<file path="src/rtl/resp_misr.sv">
// Response compactor: folds DUT responses from an exhaustive stimulus sweep into
// a MISR signature, checks stimulus ordering and flags completion of the sweep.
module resp_misr #(
  parameter int                IN_W   = 4,
  parameter int                RESP_W = 8,
  parameter int                SIG_W  = 16,
  parameter logic [SIG_W-1:0]  POLY   = 16'h8005,
  parameter logic [SIG_W-1:0]  SEED   = 16'hFFFF
) (
  input  logic              clk,
  input  logic              rst_n,
  input  logic              start,
  input  logic              in_valid,
  input  logic [IN_W-1:0]   stimul,
  input  logic [RESP_W-1:0] resp,
  output logic              busy,
  output logic              done,
  output logic [SIG_W-1:0]  signature,
  output logic [IN_W:0]     pat_cnt,
  output logic              seq_err
);

  typedef enum logic [1:0] {
    S_IDLE = 2'd0,
    S_RUN  = 2'd1,
    S_DONE = 2'd2
  } state_t;

  localparam logic [IN_W:0] FULL_CNT = {1'b1, {IN_W{1'b0}}};

  state_t            state_q, state_d;
  logic [SIG_W-1:0]  sig_q, sig_d;
  logic [IN_W:0]     cnt_q, cnt_d;
  logic [IN_W-1:0]   exp_q, exp_d;
  logic              err_q, err_d;

  function automatic logic [SIG_W-1:0] misr_step(input logic [SIG_W-1:0] sig,
                                                 input logic [RESP_W-1:0] r);
    logic [SIG_W-1:0] fb;
    fb = sig[SIG_W-1] ? POLY : {SIG_W{1'b0}};
    return {sig[SIG_W-2:0], 1'b0} ^ fb ^ SIG_W'(r);
  endfunction

  // Next-state and datapath update.
  always_comb begin
    state_d = state_q;
    sig_d   = sig_q;
    cnt_d   = cnt_q;
    exp_d   = exp_q;
    err_d   = err_q;
    case (state_q)
      S_IDLE, S_DONE: begin
        // A start wins over a coincident sample, which is dropped.
        if (start) begin
          state_d = S_RUN;
          sig_d   = SEED;
          cnt_d   = {(IN_W+1){1'b0}};
          exp_d   = {IN_W{1'b0}};
          err_d   = 1'b0;
        end else begin
          state_d = state_q;
        end
      end
      S_RUN: begin
        if (in_valid) begin
          sig_d = misr_step(sig_q, resp);
          cnt_d = cnt_q + (IN_W+1)'(1);
          exp_d = exp_q + IN_W'(1);
          if (stimul != exp_q) begin
            err_d = 1'b1;
          end else begin
            err_d = err_q;
          end
          if (cnt_d == FULL_CNT) begin
            state_d = S_DONE;
          end else begin
            state_d = S_RUN;
          end
        end else begin
          state_d = S_RUN;
        end
      end
      default: begin
        state_d = S_IDLE;
      end
    endcase
  end

  // State and datapath registers.
  always_ff @(posedge clk or negedge rst_n) begin
    if (!rst_n) begin
      state_q <= S_IDLE;
      sig_q   <= {SIG_W{1'b0}};
      cnt_q   <= {(IN_W+1){1'b0}};
      exp_q   <= {IN_W{1'b0}};
      err_q   <= 1'b0;
    end else begin
      state_q <= state_d;
      sig_q   <= sig_d;
      cnt_q   <= cnt_d;
      exp_q   <= exp_d;
      err_q   <= err_d;
    end
  end

  assign busy      = (state_q == S_RUN);
  assign done      = (state_q == S_DONE);
  assign signature = sig_q;
  assign pat_cnt   = cnt_q;
  assign seq_err   = err_q;

endmodule
</file>
<file path="config.mk">
export PLATFORM = asap7
export DESIGN_NAME = resp_misr
export DESIGN_NICKNAME = d
export VERILOG_FILES = /design/src/rtl/resp_misr.sv
export SDC_FILE = /design/constraint.sdc
export NUM_CORES = 1
export LEC_CHECK = 0
export BUFFER_PORTS_ARGS = -buffer_cell BUFx4_ASAP7_75t_R
export CAP_MARGIN = 20
export CORE_MARGIN = 1
export CORE_UTILIZATION = 54
export CORNER = BC
export CTS_CLUSTER_DIAMETER = 10
export DETAILED_ROUTE_END_ITERATION = 10
export PLACE_DENSITY_LB_ADDON = 0.05
export SYNTH_ARGS = -nofsm -noshare
export SYNTH_HDL_FRONTEND = slang
export SYNTH_SLANG_ARGS = --single-unit
</file>
<file path="constraint.sdc">
# times in ps, capacitances in fF
create_clock -name clk -period 177 [get_ports clk]
set_input_delay 26.55 -clock clk [delete_from_list [all_inputs] [get_ports clk]]
set_output_delay 26.55 -clock clk [all_outputs]
set_load 1 [all_outputs]
</file>
==> run_results.csv, run 1 <==
group,metric,value,unit
global_route,grt.total_usage,0.07734,
power,p_seq_frac,0.382,
detailed_routing,routedWlPerCell,1.583,µm
worst_setup_path,cp_slowest_cell,"DFFASRHQNx1",
worst_setup_path,path_cells,"INVx2 > AND2x2 > BUFx4",
cts,cts_sinks,28,
finish,layout.nets,238,
timing,fin_skew,3.356,ps
timing,worstMarginPinSlew,60.06,ps
worst_setup_path,end_kind,"primary output",
worst_hold_path,hp-class,"in -> async",
floorplan,io_pins,40,
synth,synth_ff_type,"DFFASRHQNx1",
detailed_routing,postRouteAntennaNets,0,
timing,fin_crit_sh,0.9733,
finish,antenna_cells,0,
finish,fillers,211,
power,p_comb_frac,0.549,
cts,cts_buffers,3,
global_route,grt_max_degree,29,
timing,whs,4.425,ps
placement,placed_cells,260,
cts,root_buffer,"BUFx2",
worst_setup_path,crit_type,"reg -> out",
placement,port_buffers,39,
worst_setup_path,path_delay_family,"flip-flops",
synth,synthArstFlopShare,1.000,
worst_setup_path,worstPathArrival,146,ps
synth,synth_cell_types,33,
power,p_sw,425.6,µW
synth,syn_area_per_cell,0.1526,µm²
floorplan,rows,23,
timing,tns,0,ps
floorplan,die_area,72.03,µm²
finish,multi_input_area,10.02,µm²
cts,clock_latency,37,ps
finish,final_common_cell,"BUFx4",
cts,cts_tree,"done",
power,p_sw_frac,0.3282,
timing,max_slew_margin,0.8123,
power,cellInternalPower,871.1,µW
power,p_leak,0.01639,µW
synth,synth_top_area_frac,0.4670,
worst_setup_path,cp_max_fo,6,
cts,clockBufferDepth,2,
cts,clkSlewWorstSetupHoldPaths,32,ps
global_route,grt_pass1_wl,699,µm
placement,dp_hpwl,325.8,µm
cts,htree_levels,1,
finish,final_cells,266,
global_route,grt_pass1_vias,1612,
power,irDropWorstVdd,0.01158,V
floorplan,chipHeight,8.487,µm
timing,fmax,5805,MHz
finish,drive_gt1_frac,0.4455,
power,power_frac_clock,0.069,
timing,rsz0062_at_grt,"no",
worst_setup_path,cpPeakStageDelay,64,ps
detailed_routing,drt_first_pass_iters,2,
floorplan,die_w,8.487,µm
worst_setup_path,required,150,ps
run,maxCapViolations,0,
detailed_routing,drt-initial-drc-count,10,
worst_setup_path,start_kind,"flop",
synth,yosys_warnings,1,
detailed_routing,viasPerCell,5.883,
synth,synth_seq_cells,28,
detailed_routing,wl,421,µm
synth,netlist_instances,149,
timing,finalCriticalPeriod,172.3,ps
power,power.density,44200,nW/µm²
global_route,gr-total-overflow,0,
placement,gp_congestion,0.4905,
status,status,"complete, no violations",
finish,area_growth,29.06,%
floorplan,start_util,0.5696,
synth,yosysTopAreaCell,"DFFASRHQNx1",
synth,syn_area,22.73,µm²
timing,setup_viol,0,
timing,drv_slew,0,
floorplan,core_area,39.91,µm²
worst_setup_path,crit_buf_inv,2,
finish,mostFrequentLayoutCells,"39 x BUFx4, 28 x DFFASRHQNx1, 28 x TIEHIx1",
detailed_routing,post-route-drc-count,0,
timing,hold_viol_final,0,
synth,synth.area.top_cells,"DFFASRHQNx1 47%, XNOR2x2 8.5%, OA21x2 8.1%",
synth,yosysSeqAreaShare,0.4670,
finish,seqCellArea,10.61,µm²
detailed_routing,num_vias,1565,
## final cells by class
class                   count  area share
flip-flops and latches     28      0.3618
repair buffers             46      0.1581
inverters                  28     0.04374
multi-input cells          87      0.3415
well taps                  46     0.04573
tie cells                  28     0.04175
clock buffers               3    0.007455
## through the flow
stage / util / setup slack, ps / total power [µW] / cell area (µm²)
3_5_place_dp: 0.7220 / 12.37 / 1209 / 28.81
5_1_grt: 0.7351 / 0.3970 / 1339 / 29.34
2_1_floorplan: - / 20.20 / 1007 / 23.91
3_3_place_gp: 0.7220 / 15.08 / 1201 / 28.81
4_1_cts: 0.7351 / 4.632 / 1303 / 29.34
6_report: 0.7351 / 4.730 / 1297 / 29.34
## repair_timing
action,4_1_cts,5_1_grt
setup buffers,2,0
endpoints found under the hold margin,28,0
resized for setup,0,0
endpoints found under the setup margin,2,0
hold buffers,1,0
## worst paths after layout
check	from	to	slack, ps	cells after the start
worst max-delay path	state_q[1]	done	5	3
worst min-delay path	rst_n	exp_q[1]	4	2
worst max register to register	state_q[1]	signature[8]	11	5
worst min register to register	signature[2]	signature[2]	44	1
max in group asynchronous	rst_n	signature[11]	156	2
min in group clk	start	state_q[1]	9	3
## layer usage
layer	up-vias	GRT usage	routed length, µm	share of wire
M4	21	0.02621	36	0.086
M2	859	0.1604	151	0.36
M1	604	-	-	-
M7	-	0	0	0
M3	81	0.1662	216	0.51
M5	0	0.02375	16	0.038
M6	0	0	0	0
## sequential cells by signal (all words and copies together), names as in the netlist
register   count
signature     16
pat_cnt        5
exp_q          4
state_q        2
seq_err        1
## cell usage after synthesis (2+ instances only)
cell / count
XNOR2x1: 2
AND2x2: 6
AND4x1: 2
DFFASRHQNx1: 28
OR4x1: 7
INVx2: 2
BUFx6f: 3
OR3x1: 10
AO21x1: 9
INVx1: 25
OA211x2: 2
NOR2x1: 3
OA21x2: 18
OAI21x1: 2
XNOR2x2: 12
## worst register-to-register path, stage by stage (launching register included)
cell         delay, ps
DFFASRHQNx1         64
INVx2               12
BUFx3               15
OR3x1               24
BUFx3               23
OA21x2              17
## power by group through the flow
stage	combinational [µW]	sequential, µW	clock, µW
3_3_place_gp	696	506	0
2_1_floorplan	522	485	0
6_report	712	496	89.0
3_5_place_dp	700	509	0
4_1_cts	716	496	91.0
5_1_grt	741	503	94.6
## logic make-up (layout without fill, tap and decap cells)
logic type                Yosys count  in the layout  share of synthesized area
and+or+nand+nor                    36             36                     0.1584
buffers and inverters              33             77                    0.09044
other                               1             28                   0.001924
xor gates and xnor gates           15             15                     0.1071
DFF                                28             28                     0.4670
AOI/OAI and AO/OA                  36             36                     0.1751
Power figures use the tool's default switching activity.
==> run 2, diff against run 1 <==
Settings changed: PLACE_DENSITY set to 0.8, PLACE_DENSITY_LB_ADDON 0.05 to not set, RECOVER_POWER set to 25.
==> run 2 against run 1 <==
Net effect: clock-buffer cell count is the same; critical path depth grew 2; sequential power about the same; critical path type is now reg -> reg; largest cell class unchanged.
==> run_results.csv, run 2 (synthesized netlist as in run 1, its figures left out) <==
group,metric,value,unit
status,status,"complete, no violations",
power,p_seq_frac,0.375,
cts,clock_latency,37,ps
cts,clkSlewWorstSetupHoldPaths,33,ps
detailed_routing,wl,438,µm
timing,finalCriticalPeriod,174.5,ps
timing,drv_slew,0,
power,p_comb_frac,0.556,
timing,worstMarginPinSlew,89.48,ps
finish,fin_area,29.77,µm²
power,power.density,44290,nW/µm²
finish,final_cells,272,
floorplan,die_w,8.487,µm
worst_setup_path,worstPathArrival,199,ps
floorplan,rows,23,
detailed_routing,postRouteAntennaNets,0,
finish,area_growth,30.98,%
worst_setup_path,required,202,ps
global_route,grt_pass1_vias,1636,
floorplan,chipHeight,8.487,µm
global_route,gr-total-overflow,0,
timing,tns,0,ps
placement,dpl-instance-area,28.99,µm²
worst_setup_path,crit_type,"reg -> reg",
timing,max_slew_margin,0.7204,
detailed_routing,viasPerCell,6.055,
worst_setup_path,start_kind,"flop",
power,irDropWorstVdd,0.01216,V
power,cellInternalPower,885.7,µW
cts,root_buffer,"BUFx2",
cts,ctsResizeCount,0,
cts,cts_tree,"done",
global_route,grt.total_usage,0.07879,
placement,dp_hpwl,338.3,µm
floorplan,start_util,0.5696,
worst_setup_path,cp_max_fo,11,
power,p_sw,432.8,µW
global_route,grt_max_degree,29,
detailed_routing,num_vias,1647,
global_route,grt_pass1_wl,703,µm
worst_hold_path,hp-class,"in -> async",
floorplan,core_area,39.91,µm²
floorplan,die_area,72.03,µm²
finish,final_common_cell,"BUFx4",
timing,fin_crit_sh,0.9860,
cts,cts_sinks,28,
detailed_routing,post-route-drc-count,0,
floorplan,io_pins,40,
timing,fin_skew,3.570,ps
timing,hold_viol_final,0,
detailed_routing,routedWlPerCell,1.610,µm
cts,htree_levels,1,
placement,gp_congestion,0.5099,
power,power,1319,µW
finish,final_util,0.7461,
finish,layout.nets,244,
power,power_frac_clock,0.069,
finish,largest_reg_flops,16,
finish,mostFrequentLayoutCells,"38 x BUFx4, 28 x DFFASRHQNx1, 28 x TIEHIx1",
finish,drive_gt1_frac,0.4602,
power,p_sw_frac,0.3282,
cts,cts_buffers,3,
placement,placed_cells,262,
timing,rsz0062_at_grt,"no",
run,maxCapViolations,0,
cts,clockBufferDepth,2,
power,p_leak,0.01693,µW
placement,port_buffers,39,
detailed_routing,drt_first_pass_iters,3,
worst_setup_path,end_kind,"flop",
timing,fmax,5730,MHz
detailed_routing,drt-initial-drc-count,20,
timing,setup_viol,0,
finish,antenna_cells,0,
[run 2: final timing paths]
| check | from | end | slack, ps | cells after the start |
|---|---|---|---|---|
| worst max-delay path | state_q[0] | signature[5] | 2 | 5 |
| worst min-delay path | rst_n | signature[6] | 7 | 2 |
| worst max register to register | state_q[0] | signature[5] | 2 | 5 |
| worst min register to register | signature[2] | signature[2] | 44 | 1 |
| max in group asynchronous | rst_n | exp_q[2] | 147 | 2 |
| min in group clk | start | state_q[1] | 7 | 3 |
[run 2: worst max-delay path: stages (launching register included)]
cell and delay [ps]:
DFFASRHQNx1 59, BUFx3 20, AND2x4 19, AO31x2 24
BUFx3 19, OA21x2 18
[run 2: through the flow]
stage / setup slack (ps) / hold slack [ps]
2_1_floorplan: 20.20 / 9.647
3_3_place_gp: 13.85 / 36.63
3_5_place_dp: 11.98 / 35.92
4_1_cts: 4.374 / 4.558
5_1_grt: 0.5173 / 6.142
6_report: 2.487 / 7.139
[run 2: power groups by stage]
| stage | combinational, µW | clock (µW) | sequential (µW) |
|---|---|---|---|
| after global placement | 706 | 0 | 501 |
| after detailed placement | 713 | 0 | 504 |
| after global routing | 761 | 95.4 | 501 |
| after CTS | 729 | 90.6 | 494 |
| final | 733 | 91.1 | 494 |
| after floorplan | 522 | 0 | 485 |
[run 2: timing repair]
| item | 4_1_cts | 5_1_grt |
|---|---|---|
| setup buffers | 3 | 3 |
| hold buffers | 1 | 0 |
| pin swaps | 0 | 0 |
| hold endpoints to repair | 28 | 0 |
| setup endpoints to repair | 2 | 2 |
[run 2: metal layers]
layer	GRT usage	up-vias	wire length [µm]
M1	-	617	-
M2	0.1585	895	150
M3	0.1703	106	228
M4	0.02740	29	37
M5	0.02813	0	22
M6	0	0	0
M7	0	-	0
[run 2: area by class of cell]
| class | count | area [µm²] |
|---|---|---|
| tie | 28 | 1.225 |
| tap | 46 | 1.341 |
| timing repair buffer | 52 | 5.074 |
| multi-input combinational | 87 | 10.02 |
| sequential | 28 | 10.61 |
| inverter | 28 | 1.283 |
| clock buffer | 3 | 0.2187 |
| fill | 210 | 10.13 |
==> run 3, diff against run 2 <==
Settings changed: PLACE_DENSITY 0.8 to 0.85.
==> run 3 against run 2 <==
Net effect: the flow now finishes with violations (setup timing); maximum frequency is 1.9% lower; flip-flop and latch count stayed put; clock power is 2.3% lower; sequential power hardly changed; core utilization is 0.073 points lower; largest cell class unchanged; register-to-register slack hardly changed; power is 0.12% higher; critical path depth is 2 lower; clock-buffer cell count stayed put; cell count is 0.37% lower.
==> run_results.csv, run 3 (synthesized netlist as in run 1, its figures left out) <==
group,metric,value,unit
cts,root_buffer,"BUFx2",
timing,fmax,5623,MHz
worst_setup_path,cp_max_fo,10,
global_route,gr-total-overflow,0,
finish,drive_gt1_frac,0.4578,
timing,fin_crit_sh,1.005,
timing,setup_viol,1,
worst_setup_path,end_kind,"primary output",
detailed_routing,num_vias,1636,
worst_setup_path,crit_buf_inv,2,
timing,whs,7.206,ps
finish,seqCellArea,10.61,µm²
floorplan,core_area,39.91,µm²
worst_setup_path,required,150,ps
worst_setup_path,path_delay_family,"flip-flops",
timing,worstMarginPinSlew,92.49,ps
cts,cts_buffers,3,
placement,dp_slack,11.47,ps
finish,fillers,197,
worst_setup_path,worstPathArrival,151,ps
cts,clock_latency,37,ps
cts,htree_levels,1,
floorplan,start_util,0.5696,
global_route,grt_pass1_wl,689,µm
cts,clockBufferDepth,2,
worst_setup_path,crit_type,"reg -> out",
finish,final_common_cell,"BUFx4",
finish,largest_reg_flops,16,
worst_setup_path,cpPeakStageDelay,53,ps
status,violations,"setup timing",
floorplan,chipHeight,8.487,µm
worst_setup_path,reg2reg_from,"state_q[0]",
worst_setup_path,cp_slowest_cell,"DFFASRHQNx1",
worst_setup_path,start_kind,"flop",
detailed_routing,drt-initial-drc-count,33,
detailed_routing,postRouteAntennaNets,0,
global_route,grt.total_usage,0.07634,
detailed_routing,routedWlPerCell,1.620,µm
finish,antenna_cells,0,
floorplan,io_pins,40,
worst_setup_path,crit_path_start,"state_q[1]",
detailed_routing,viasPerCell,6.037,
timing,max_slew_margin,0.7110,
power,irDropWorstVdd,0.01288,V
detailed_routing,drt_first_pass_iters,4,
timing,fin_skew,3.689,ps
timing,hold_viol_final,0,
placement,gp_congestion,0.5093,
global_route,grt_max_degree,29,
global_route,grt_pass1_vias,1647,
finish,layout.nets,243,
floorplan,die_area,72.03,µm²
worst_hold_path,hp-class,"in -> async",
finish,area_growth,30.85,%
run,maxCapViolations,0,
worst_setup_path,path_depth,3,
detailed_routing,wl,439,µm
power,p_leak,0.01691,µW
worst_setup_path,path_cells,"INVx2 > AND2x2 > BUFx4",
timing,drv_slew,0,
floorplan,rows,23,
detailed_routing,post-route-drc-count,0,
finish,multi_input_area,10.02,µm²
floorplan,die_w,8.487,µm
placement,dp_hpwl,338.3,µm
timing,setup_ws,-0.8512,ps
cts,cts_sinks,28,
worst_setup_path,ff2ff_path_depth,6,
finish,mostFrequentLayoutCells,"38 x BUFx4, 28 x DFFASRHQNx1, 28 x TIEHIx1",
status,status,"complete, but fails checks",
cts,clkSlewWorstSetupHoldPaths,32,ps
timing,finalCriticalPeriod,177.9,ps
placement,port_buffers,39,
cts,ctsResizeCount,0,
cts,cts_tree,"done",
timing,tns,-0.8512,ps
power,power.density,44380,nW/µm²
run 3: cell count changes in the layout (fill, tap and decap cells not counted), sizes merged:
cell,change
BUF,-1
run 3: worst reg2reg max path: cells and delay by family (launching register included):
kind | cells | stage delay, ps
flip-flops | 1 | 49
AND/OR/NAND/NOR | 2 | 42
AO/OA/AOI/OAI | 2 | 42
buffers and inverters | 2 | 29
run 3: layout make-up:
cell class                      instances  share of cell area
Clock buffer                            3            0.007353
Inverter                               28             0.04314
Multi-Input combinational cell         87              0.3368
Sequential cell                        28              0.3569
Tap cell                               46             0.04510
Tie cell                               28             0.04118
Timing Repair Buffer                   51              0.1696
run 3: path summary, 6_finish.rpt:
kind | endpoint | slack, ps
worst max-delay path | done | -0.9
worst min-delay path | signature[0] | 7
worst max register to register | pat_cnt[3] | 2
worst min register to register | signature[2] | 45
max in group asynchronous | exp_q[2] | 145
min in group clk | state_q[1] | 7
run 3: power by group:
part	switching, µW	total (µW)	internal, µW	leakage (µW)
combinational	268	738	469	0.0134
clock	65.6	89.0	23.4	0.000130
sequential	98.6	493	395	0.00337
total	433	1320	887	0.0169
run 3: repair_timing:
item	CTS	global route
gates cloned	0	0
setup buffers	1	4
hold buffers	1	0
hold endpoints to repair	28	0
endpoints found under the setup margin	1	10
run 3: per-layer routing:
metal / routed length (µm) / track usage
M5: 26 / 0.03063
M7: 0 / 0
M3: 230 / 0.1699
M4: 36 / 0.02144
M2: 145 / 0.1494
M6: 0 / 0
run 3: metrics by stage:
stage | std cells | power [µW] | cell area (µm²) | utilization
after floorplan | 176 | 1007 | 23.91 | -
after global placement | 262 | 1206 | 28.99 | 0.7263
after detailed placement | 262 | 1218 | 28.99 | 0.7263
after CTS | 267 | 1310 | 29.42 | 0.7373
after global routing | 271 | 1359 | 29.74 | 0.7453
final | 271 | 1320 | 29.74 | 0.7453
